[src/rtl/sprite_anim_display.sv]
// sprite_anim_display: pipelined sprite renderer with colour-key transparency, mirroring and frame-tick animation
module sprite_anim_display #(
    parameter int SPR_W = 32,
    parameter int SPR_H = 32,
    parameter int NUM_FRAMES = 4,
    parameter int TICKS_PER_FRAME = 8,
    parameter int ADDR_W = 12,
    parameter int COLOR_W = 12,
    parameter logic [COLOR_W-1:0] KEY_COLOR = 12'hF0F,
    localparam int FW = NUM_FRAMES > 1 ? $clog2(NUM_FRAMES) : 1
) (
    input  logic               clk,
    input  logic               rst_n,
    input  logic [10:0]        x,
    input  logic [9:0]         y,
    input  logic [10:0]        sprite_x,
    input  logic [9:0]         sprite_y,
    input  logic               frame_tick,
    input  logic               anim_en,
    input  logic               anim_oneshot,
    input  logic               restart,
    input  logic               flip_h,
    input  logic               flip_v,
    output logic [ADDR_W-1:0]  rom_addr,
    input  logic [COLOR_W-1:0] rom_data,
    output logic [COLOR_W-1:0] rgb_out,
    output logic               pixel_on,
    output logic [FW-1:0]      frame_idx,
    output logic               anim_done
);
    localparam int CW = $clog2(SPR_W);
    localparam int RW = $clog2(SPR_H);
    localparam int TW = TICKS_PER_FRAME > 1 ? $clog2(TICKS_PER_FRAME) : 1;
    localparam logic [FW-1:0] LAST = FW'(NUM_FRAMES - 1);
    localparam logic [TW-1:0] TLAST = TW'(TICKS_PER_FRAME - 1);

    typedef enum logic [1:0] {IDLE, PLAY, DONE} state_t;

    state_t state, state_nx;
    logic [TW-1:0] tick, tick_nx;
    logic [FW-1:0] frame_nx;
    logic done_nx, play_tick, adv, last, stop;
    logic [11:0] dx;
    logic [10:0] dy;
    logic hit, hit_d1, hit_d2;
    logic [CW-1:0] col;
    logic [RW-1:0] row;
    logic [FW+RW+CW-1:0] addr_full;

    // A borrow makes the 12/11-bit difference huge, so one unsigned compare rejects it
    assign dx = {1'b0, x} - {1'b0, sprite_x};
    assign dy = {1'b0, y} - {1'b0, sprite_y};
    assign hit = dx < 12'(SPR_W) && dy < 11'(SPR_H);
    assign col = flip_h ? ~dx[CW-1:0] : dx[CW-1:0];
    assign row = flip_v ? ~dy[RW-1:0] : dy[RW-1:0];
    assign addr_full = {frame_idx, row, col};

    always_ff @(posedge clk or negedge rst_n) begin
        if (!rst_n) begin
            rom_addr <= '0;
            hit_d1 <= 1'b0;
            hit_d2 <= 1'b0;
        end else begin
            rom_addr <= ADDR_W'(addr_full);
            hit_d1 <= hit;
            hit_d2 <= hit_d1;
        end
    end

    assign pixel_on = hit_d2 && rom_data != KEY_COLOR;
    assign rgb_out = pixel_on ? rom_data : '0;

    assign play_tick = state == PLAY && anim_en && frame_tick;
    assign adv = play_tick && tick == TLAST;
    assign last = frame_idx == LAST;
    assign stop = adv && last && anim_oneshot;

    always_ff @(posedge clk or negedge rst_n) begin
        if (!rst_n) begin
            state <= IDLE;
            frame_idx <= '0;
            tick <= '0;
            anim_done <= 1'b0;
        end else begin
            state <= state_nx;
            frame_idx <= frame_nx;
            tick <= tick_nx;
            anim_done <= done_nx;
        end
    end

    always_comb begin
        state_nx = (restart || state == IDLE) ? (anim_en ? PLAY : IDLE) :
                   state == PLAY ? (!anim_en ? IDLE : stop ? DONE : PLAY) : DONE;
    end

    always_comb begin
        tick_nx = restart ? '0 : play_tick ? (tick == TLAST ? '0 : tick + TW'(1)) : tick;
        frame_nx = restart ? '0 : (adv && !last) ? frame_idx + FW'(1) :
                   (adv && !anim_oneshot) ? '0 : frame_idx;
        done_nx = !restart && (anim_done || stop);
    end
endmodule

[config.mk]
export PLATFORM = asap7
export DESIGN_NAME = sprite_anim_display
export DESIGN_NICKNAME = d
export VERILOG_FILES = /design/src/rtl/sprite_anim_display.sv
export SDC_FILE = /design/constraint.sdc
export NUM_CORES = 1
export LEC_CHECK = 0
export BUFFER_PORTS_ARGS = -buffer_cell BUFx2_ASAP7_75t_R
export CAP_MARGIN = 25
export CORE_AREA = 1.2 1.2 12.2 12.4
export CORNER = WC
export DETAILED_ROUTE_END_ITERATION = 8
export DIE_AREA = 0 0 13.4 13.6
export SLEW_MARGIN = 0
export SYNTH_ARGS = -nofsm -noshare
export SYNTH_HDL_FRONTEND = slang
export SYNTH_SLANG_ARGS = --single-unit
[constraint.sdc]
# times in ps, capacitances in fF
create_clock -name clk -period 830 [get_ports clk]
set_input_delay 41.5 -clock clk [delete_from_list [all_inputs] [get_ports clk]]
set_output_delay 41.5 -clock clk [all_outputs]
set_load 2 [all_outputs]
**Word-level counts from Yosys, hierarchy flattened**

Index checks and enable logic that the tools add are counted.

- Flip-flop bits (word level): 22
- Input bits: 62
- Output and inout port bits: 28
- Logic and storage cells: 51

- Add/sub/neg operators: 4
- $lt $le $gt $ge: 2
- Equal/unequal tests: 4
- Muxes and demuxes: 14
- Bitwise gates (word level): 2
- Reduce and logical (&&, ||, !) cells: 18

Operator list:

| operator | count |
|---|---|
| $mux W2 | 7 |
| $lt A12 B6 Y1 const B | 1 |
| $mux W12 | 1 |
| $ne A12 B12 Y1 const B | 1 |
| $sub A11 B11 Y12 | 1 |
| $lt A11 B6 Y1 const B | 1 |
| $sub A10 B10 Y11 | 1 |
| $logic_and A1 B1 Y1 | 10 |
| $mux W5 | 2 |
| $not A5 Y5 | 2 |
| $mux W3 | 3 |
| $add A3 B1 Y3 const B | 1 |
| $eq A3 B3 Y1 const B | 1 |
| $logic_not A1 Y1 | 3 |
| $reduce_bool A3 Y1 | 1 |
| $add A2 B1 Y2 const B | 1 |
| $eq A2 B1 Y1 const B | 1 |
| $eq A2 B2 Y1 const B | 1 |
| $logic_not A2 Y1 | 1 |
| $logic_or A1 B1 Y1 | 2 |
| $reduce_bool A2 Y1 | 1 |
| $mux W1 | 1 |

**Longest topological paths before layout**

Gate-level depths: netlist of run 1.

- Word-level depth: 10
- Mapped depth: 10
- Mapped depth without buffers: 10

**Worst setup path before layout of run 1**

Ideal clock, no wire load.

- Path type: input to register
- From: input x[0]
- To: register hit_d1
- Library setup time: 35.9 ps
- Data arrival time: 482.6 ps
- Data required time: 794.1 ps
- Slack: 311.5 ps
- Stages on the path: 10
- Buffers on the path: 0
- Cell sequence: INVx1 -> NAND2x1 -> FAx1 -> INVx1 -> OA211x2 -> OA31x2 -> OR3x1 -> XNOR2x2 -> AND5x1 -> AND5x2

- Cells in the longest elaborated chain, start to end: 3

Ends and longest elaborated chain:

| element | line | text |
|---|---|---|
| start: declaration | 14 | `input logic [10:0] x,` |
| $sub A11 B11 Y12 | 51 | `assign dx = {1'b0, x} - {1'b0, sprite_x};` |
| $lt A12 B6 Y1 | 53 | `assign hit = dx < 12'(SPR_W) && dy < 11'(SPR_H);` |
| $logic_and A1 B1 Y1 | 53 |  |
| named net hit | 45 | `logic hit, hit_d1, hit_d2;` |
| end signal: assignment | 65 | `hit_d1 <= hit;` |
| end: declaration | 45 |  |

The timed path passes the listed nets, and every way through them passes these cells.
A chain may end at the register's enable or synchronous reset.

**Worst setup path after layout of run 1**

Ends and elaborated chain as after synthesis.

==> results of run 1 <==
## layout by cell type (no fill, tap or decap), drive strengths merged, types with 6 or more instances in the layout
cell,instances
BUF,96
INV,55
XNOR2,33
AND2,24
DFFASRHQN,22
TIEHI,22
NAND2,16
MAJ,14
AO21,13
OR3,10
XOR2,10
AND3,10
AOI21,7
NOR2,7
OA21,6
AND5,6
## power groups by stage
stage / Combinational [W] / Clock (W) / Sequential (W)
after global routing: 0.0000448 / 0.0000146 / 0.0000219
final: 0.0000425 / 0.0000132 / 0.0000218
after CTS: 0.0000430 / 0.0000138 / 0.0000218
after global placement: 0.0000425 / 0 / 0.0000223
after floorplan: 0.0000304 / 0 / 0.0000222
after detailed placement: 0.0000427 / 0 / 0.0000224
## cells by family after synthesis
kind of cell | count (synthesis) | share of synthesized area [%]
AND/OR/NAND/NOR | 87 | 23.3
AO/OA/AOI/OAI | 54 | 20.4
buffers and inverters | 54 | 6.72
XOR/XNOR | 43 | 19.6
flip-flops | 22 | 23.6
adder cells (fa/ha/maj) | 16 | 6.35
other | 1 | 0.124
## through the flow
| stage | hold slack (ps) | util, % | cell area [µm²] |
|---|---|---|---|
| finish | 3.10 | 38.8 | 45.8 |
| global placement | 64.1 | 38.3 | 45.1 |
| detailed placement | 64.7 | 38.3 | 45.1 |
| global route | 2.64 | 38.8 | 45.8 |
| CTS | 2.35 | 38.8 | 45.8 |
| floorplan | 13.3 | - | 36.3 |
## repair_timing
action / CTS / global route
setup buffers: 0 / 0
hold buffers: 4 / 0
endpoints found under the hold margin: 25 / 0
## layout make-up
cell class	instances	area, µm²	area share, %
multi-input combinational	200	24.6	53.7
sequential	22	8.34	18.2
timing repair buffer	93	6.78	14.8
inverter	54	2.38	5.19
tap	80	2.33	5.10
tie	22	0.962	2.10
clock buffer	3	0.306	0.669
clock inverter	1	0.0729	0.159
## state kept, by name, indices dropped and copies added, names as in the netlist
signal and cells:
rom_addr 12, tick 3, frame_idx 2, state 2
anim_done 1, hit_d1 1, hit_d2 1
## routing by layer
layer	GRT usage, %	up-vias
M5	2.11	0
M1	-	1141
M6	0	0
M7	0	-
M4	1.70	36
M3	9.33	131
M2	10.1	1435
## final timing paths
kind | slack [ps] | from | to | depth (start not counted)
worst max register to register | 390 | state[1]$_DFF_PN0_ | state[1]$_DFF_PN0_ | 6
min in group clk | 5 | restart | state[1]$_DFF_PN0_ | 3
worst max-delay path | 343 | x[0] | hit_d1$_DFF_PN0_ | 11
max in group asynchronous | 787 | rst_n | rom_addr[5]$_DFF_PN0_ | 2
worst min register to register | 69 | hit_d1$_DFF_PN0_ | hit_d2$_DFF_PN0_ | 1
worst min-delay path | 3 | rst_n | tick[2]$_DFFE_PN0P_ | 2
==> summary.txt, run 1 <==
Setup path
  – CP Class: input pin to register
  – Element type at the critical path end: register
  – Arr. time, crit path: 536 ps
  – CP peak stage delay: 77 ps
  – WP data required: 879 ps
  – Crit path max-delay cell type: FAx1
  – Cell family with most CP delay: simple AND/OR/NAND/NOR gates
  – Cell Chain, Critical Path: BUFx2 -> INVx1 -> NAND2x1 -> FAx1 -> INVx1 -> OA211x2 -> OA31x2 -> OR3x1 -> XNOR2x2 -> AND5x1 -> AND5x2
  – Crit-path max FO: 5
  – Most used cell, CP: INVx1
  – CP Buf/Inv Count: 3
  – Critical path launch point type: input pin

Power
  – Lkg Pwr: 457 nW
  – Switching fraction of total power: 35.7%
  – Internal power: 0.0000494 W
  – Switching power: 0.0000277 W
  – Part of the power in registers: 28.1%
  – Gate power share: between 50 and 60%
  – Clock network fraction of total power: between 10% and 20%
  – Pwr Total: 0.0000776 W
  – PD cells: between 1500 and 2000 nW/µm²
  – Peak VDD IR: 882 µV

Clock network
  – CTS tree: built
  – CTS Buf Count: 3
  – Cts repair resizes: 0
  – # clock sinks: 22
  – Root Buffer: BUFx4
  – Maximum clock path buffer count: 2
  – Worst-path clk slew: 38 ps
  – Skew-Pair Late Insertion Delay: between 70 and 80 ps
  – CTS HTree Levels: 1

Drt
  – First DRT Iteration DRCs: 36
  – DRT antenna net count: 0
  – Wire per inst: between 1.5 and 2 µm
  – Via density: 5.77
  – M4 WL: 72 µm
  – M2 wire length: 279 µm
  – M3 wire length: 325 µm
  – DR vias: 2743
  – Post-Route WL: around 720 µm
  – Top Metal Used: M5
  – Drt pass-1 iters: 4
  – DRC: 0

Yosys
  – Flops & latches, synth: 22
  – Number of synthesis warnings: 1
  – Synth area leader: DFFASRHQNx1
  – Syn Std Cell Area: between 30 and 40 µm²
  – Top FF cell, synth: DFFASRHQNx1
  – Synth unique cells: 39
  – Sequential share of the synthesized area: 23.6%
  – Gate Count Post-Synth: approximately 280
  – Post-synth top area share: a little under a quarter
  – Largest cells by area after synthesis: DFFASRHQNx1 (24%), XNOR2x2 (15%), INVx1 (6.6%), AND2x2 (5.9%), MAJx2 (5.2%)
  – Async S/R FF share, synth: 100%
  – Most frequent cell after synthesis: INVx1
  – Post-synth top cells: INVx1 (53), XNOR2x2 (32), AND2x2 (24), DFFASRHQNx1 (22), NAND2x1 (16)
  – Syn_area_per_cell: 0.128 µm²

Place
  – # port buffers: 89
  – Cell count after placement: 467
  – Routability-driven placement congestion ratio: 0.502
  – Post-DP HPWL: 645 µm
  – Worst slack, placed: 259 ps

Final layout
  – Share of layout cells above drive strength 1: between 50% and 60%
  – Fin cells: roughly 480
  – Area delta synth->final: 29.5%
  – Fillers: between 500 and 600
  – Layout Nets: 460
  – # diodes: 0

Timing
  – Max Freq: 2050 MHz
  – Period utilisation layout: about three fifths
  – RSZ-0062 raised after global routing: false
  – Final Slew Violations: 0
  – Worst slew pin tran: 150 ps
  – Slew margin rel.: 53.0%
  – Final Hold Viols: 0
  – Setup TNS: 0 ps
  – Worst Setup Slack, final: about 340 ps
  – Min Clock Period, post-route: 487 ps
  – Clock Skew: 4.23 ps
  – Final setup viols: 0

Die
  – Die Wd: 13.4 µm
  – I/O pins: 90
  – Die ar.: 182 µm²
  – Num rows: 40
  – Die height: around 14 µm
  – Core outline area: roughly 120 µm²
  – Initial Utilization: 30.0%

Job
  – Max cap viols: 0

Global route
  – Vias in the first global route: ~2700
  – Largest net degree at the start of global routing: 23
  – GR Util All Layers: 4.75%
  – Gr ovfl total: 0
  – First-pass GRT wire length: 1.17 mm

Hold path
  – Hold WC Path Type: input pin to asynchronous set/reset pin

Outcome
  – Status: finished, final reports clean
Power figures use the tool's default switching activity.
==> run 2, diff against run 1 <==
--- a/config.mk
+++ b/config.mk
@@ -5,12 +5,13 @@
 export SDC_FILE = /design/constraint.sdc
 export NUM_CORES = 1
 export LEC_CHECK = 0
+export ABC_AREA = 1
 export BUFFER_PORTS_ARGS = -buffer_cell BUFx2_ASAP7_75t_R
 export CAP_MARGIN = 25
-export CORE_AREA = 1.2 1.2 12.2 12.4
+export CORE_AREA = 1.2 1.2 13.1 13.3
 export CORNER = WC
 export DETAILED_ROUTE_END_ITERATION = 8
-export DIE_AREA = 0 0 13.4 13.6
+export DIE_AREA = 0 0 14.3 14.5
 export SLEW_MARGIN = 0
 export SYNTH_ARGS = -nofsm -noshare
 export SYNTH_HDL_FRONTEND = slang
==> constraint.sdc (replaced) <==
# times in ps, capacitances in fF
create_clock -name clk -period 500 [get_ports clk]
set_input_delay 25 -clock clk [delete_from_list [all_inputs] [get_ports clk]]
set_output_delay 25 -clock clk [all_outputs]
set_load 2 [all_outputs]
==> run 2 against run 1 <==
  * Sequential share of layout area decreased by 2.2 points
  * Combinational power increased by 100%
  * Clock skew increased by 0.30 ps
  * Clock-buffer cell count unchanged
  * Total power increased by 84%
  * Hold slack got worse by 1.4 ps
  * Critical path type is now register to register
  * Register-to-register slack got worse by 260 ps
  * Largest power group unchanged
  * Design area increased by 14%
  * Utilization decreased by 1.8 points
  * Wire length increased by 3.6%
  * First-iteration DRC count decreased by 14%
  * Synthesized area increased by 17%
==> summary.txt, run 2 <==
Timing
  – Slew margin rel.: 54.2% (was 53.0%)
  – RSZ-0062 raised after global routing: false (unchanged)
  – Final setup viols: 0 (unchanged)
  – Period utilisation layout: 73.7%
  – Min Clock Period, post-route: 369 ps
  – Hold WS: 1.68 ps (was 3.10 ps)
  – Final Slew Violations: 0 (unchanged)
  – Final Hold Viols: 0 (unchanged)
  – Clock Skew: 4.53 ps (was 4.23 ps)
  – Setup TNS: 0 ps (unchanged)
  – Worst Setup Slack, final: 131 ps (was 343 ps)
  – Worst slew pin tran: 147 ps (was 150 ps)
  – Max Freq: about 2700 MHz

Global route
  – Gr ovfl total: 0 (unchanged)
  – Largest net degree at the start of global routing: 23 (unchanged)
  – GR Util All Layers: 4.51% (was 4.75%)
  – First-pass GRT wire length: 1.28 mm (was 1.17 mm)
  – Vias in the first global route: 3032 (was 2739)

Place
  – Post-DP HPWL: 701 µm (was 645 µm)
  – Routability-driven placement congestion ratio: 0.558 (was 0.502)
  – # port buffers: 89 (unchanged)
  – Worst slack, placed: 82.6 ps (was 259 ps)

Clock network
  – # clock sinks: 22 (unchanged)
  – Cts repair resizes: 0 (unchanged)
  – Maximum clock path buffer count: 2 (unchanged)
  – CTS tree: built (unchanged)
  – CTS Buf Count: 3 (unchanged)
  – Worst-path clk slew: 37 ps (was 38 ps)
  – Skew-Pair Late Insertion Delay: 76 ps (about the same)
  – Setup bufs post-CTS: 0 (unchanged)
  – CTS HTree Levels: 1 (unchanged)
  – Root Buffer: BUFx4 (unchanged)

Yosys
  – Top FF cell, synth: DFFASRHQNx1 (unchanged)
  – Flops & latches, synth: 22 (unchanged)
  – Number of synthesis warnings: 1 (unchanged)
  – Fraction of the mapped netlist area in simple logic gates: 29.5% (was 23.3%)
  – Synth area leader: DFFASRHQNx1 (unchanged)
  – Sequential share of the synthesized area: 20.2% (was 23.6%)
  – Largest cells by area after synthesis: DFFASRHQNx1 (20%), XOR2x2 (12%), NOR2x1 (8.5%), AOI21x1 (8.2%), INVx1 (8.2%) (was DFFASRHQNx1 (24%), XNOR2x2 (15%), INVx1 (6.6%), AND2x2 (5.9%), MAJx2 (5.2%))
  – Post-synth top area share: 20.2% (was 23.6%)
  – Post-synth top cells: INVx1 (77), NOR2x1 (40), NAND2x1 (38), XOR2x2 (32), AOI21x1 (29) (was INVx1 (53), XNOR2x2 (32), AND2x2 (24), DFFASRHQNx1 (22), NAND2x1 (16))
  – XOR/XNOR share of the synthesized area: 19.1% (was 19.6%)
  – Syn Std Cell Area: 41.2 µm² (was 35.3 µm²)
  – Largest family of logic cells by synthesized area: simple AND/OR/NAND/NOR gates (unchanged)
  – Post-synthesis adder-cell area fraction: 2.27% (was 6.35%)
  – Syn_area_per_cell: 0.116 µm² (was 0.128 µm²)
  – Compound-Gate Fraction of Synth Area: 19.4% (was 20.4%)
  – Synth unique cells: 29 (was 39)
  – Async S/R FF share, synth: 100% (unchanged)
  – Gate Count Post-Synth: 354 (was 277)
  – Most frequent cell after synthesis: INVx1 (unchanged)

Drt
  – DRT antenna net count: 0 (unchanged)
  – First DRT Iteration DRCs: 31 (was 36)
  – Post-Route WL: 745 µm (was 719 µm)
  – DR vias: 3001 (was 2743)
  – Drt pass-1 iters: 3 (was 4)
  – Wire per inst: 1.32 µm (was 1.51 µm)
  – Via density: 5.33 (was 5.77)
  – DRC: 0 (unchanged)

Setup path
  – Cell depth of the worst flop-to-flop path: 7 (was 6)
  – Arr. time, crit path: 413 ps (was 536 ps)
  – FF-to-FF Start: state[0]$_DFF_PN0_ (was state[1]$_DFF_PN0_)
  – Crit-path max FO: 4 (was 5)
  – CP Class: register to register (was input pin to register)
  – Worst R2R Setup Slack: 131 ps (was 390 ps)
  – Reg2reg end: frame_idx[0]$_DFFE_PN0P_ (was state[1]$_DFF_PN0_)
  – WP data required: 545 ps (was 879 ps)
  – Element type at the critical path end: register (unchanged)
  – Critical path launch point type: register (was input pin)

Final layout
  – Share of layout cells above drive strength 1: 39.6% (was 51.9%)
  – Fillers: 717 (was 587)
  – Most common cell after layout, fill and taps aside: BUFx2 (unchanged)
  – Final Util: 37.0% (was 38.8%)
  – Area delta synth->final: 26.4% (was 29.5%)
  – Layout Nets: 540 (was 460)
  – Commonest cells after routing, fill and taps aside: BUFx2 (98), INVx1 (77), NOR2x1 (40), NAND2x1 (38), XOR2x2 (32) (was BUFx2 (93), INVx1 (53), XNOR2x2 (32), AND2x2 (24))
  – Max reg flops: 12 (unchanged)
  – # diodes: 0 (unchanged)
  – Largest regs: rom_addr x12, tick x3 (unchanged)
  – Most flop-heavy register: rom_addr (unchanged)

Die
  – Die height: 14.5 µm (was 13.6 µm)
  – Die Wd: 14.3 µm (was 13.4 µm)
  – Initial Utilization: 29.3% (was 30.0%)
  – Num rows: 44 (was 40)
  – I/O pins: 90 (unchanged)
  – Die ar.: 207 µm² (was 182 µm²)
  – Core outline area: 140 µm² (was 118 µm²)

Power
  – Lkg Pwr: 503 nW (was 457 nW)
  – Pwr Total: 0.000143 W (was 0.0000776 W)
  – Peak VDD IR: 862 µV (was 882 µV)
  – PD cells: 2740 nW/µm² (was 1700 nW/µm²)

Hold path
  – Worst Hold End: state[1]$_DFF_PN0_
  – Hold Startpoint: restart
  – Hold WC Path Type: input pin to register (was input pin to asynchronous set/reset pin)
  – Hold depth: 3

Job
  – Max cap viols: 0 (unchanged)

Outcome
  – Status: finished, final reports clean (unchanged)
==> run 2: metrics by stage <==
step	instances	cell area, µm²
after floorplan	375	42.1
after CTS	563	52.1
final	563	52.1
after global placement	550	51.0
after detailed placement	550	51.0
after global routing	563	52.1
==> run 2: worst max-delay path by stage <==
stage                            start                        to  slack, ps
finish              state[0]$_DFF_PN0_  frame_idx[0]$_DFFE_PN0P_        131
global route        state[0]$_DFF_PN0_  frame_idx[0]$_DFFE_PN0P_        116
CTS                 state[0]$_DFF_PN0_  frame_idx[0]$_DFFE_PN0P_        130
detailed placement         sprite_x[0]          hit_d1$_DFF_PN0_         83
global placement           sprite_x[0]          hit_d1$_DFF_PN0_         85
floorplan                  sprite_x[0]          hit_d1$_DFF_PN0_        132
==> run 2: kinds of logic (layout without fill, tap and decap cells) <==
group	Yosys count	count (layout)
AND/OR/NAND/NOR	122	122
other	1	22
adder cells (fa/ha/maj)	6	6
flip-flops	22	22
AO/OA/AOI/OAI	70	70
XOR/XNOR	49	49
buffers and inverters	84	184
==> run 2: what timing repair did <==
action                                 in CTS  in global routing
setup endpoints to repair                   0                  0
hold buffers                                9                  0
endpoints found under the hold margin      31                  0
==> run 2: final cells by class <==
cell class | count | area (µm²) | area share (%)
clock inverter | 1 | 0.0729 | 0.140
tap | 88 | 2.57 | 4.93
inverter | 82 | 3.73 | 7.17
timing repair buffer | 98 | 7.14 | 13.7
clock buffer | 3 | 0.306 | 0.588
multi-input combinational | 247 | 28.9 | 55.6
sequential | 22 | 8.34 | 16.0
tie | 22 | 0.962 | 1.85
==> run 2: power by group <==
part	total [W]	internal (W)	leakage, nW	switching (W)
combinational	0.0000848	0.0000397	449	0.0000446
clock	0.0000216	0.00000917	6.01	0.0000124
sequential	0.0000362	0.0000350	47.4	0.00000124
total	0.000143	0.0000838	503	0.0000583
==> run 2: worst max-delay path, cell delays in order (launching register included) <==
cell         delay (ps)
DFFASRHQNx1          90
INVx1                17
AND4x1               51
AND3x1               49
AND2x2               37
INVx1                26
OR3x1                52
OAI21x1              14
==> run 2: metal layers <==
metal	vias to the layer above	global-route usage (%)	wire, µm	share of wire (%)
M1	1294	-	-	-
M2	1545	10.1	310	42
M3	121	8.79	331	44
M4	41	1.35	58	7.8
M5	0	1.73	44	5.9
M6	0	0	0	0
M7	-	0	0	0
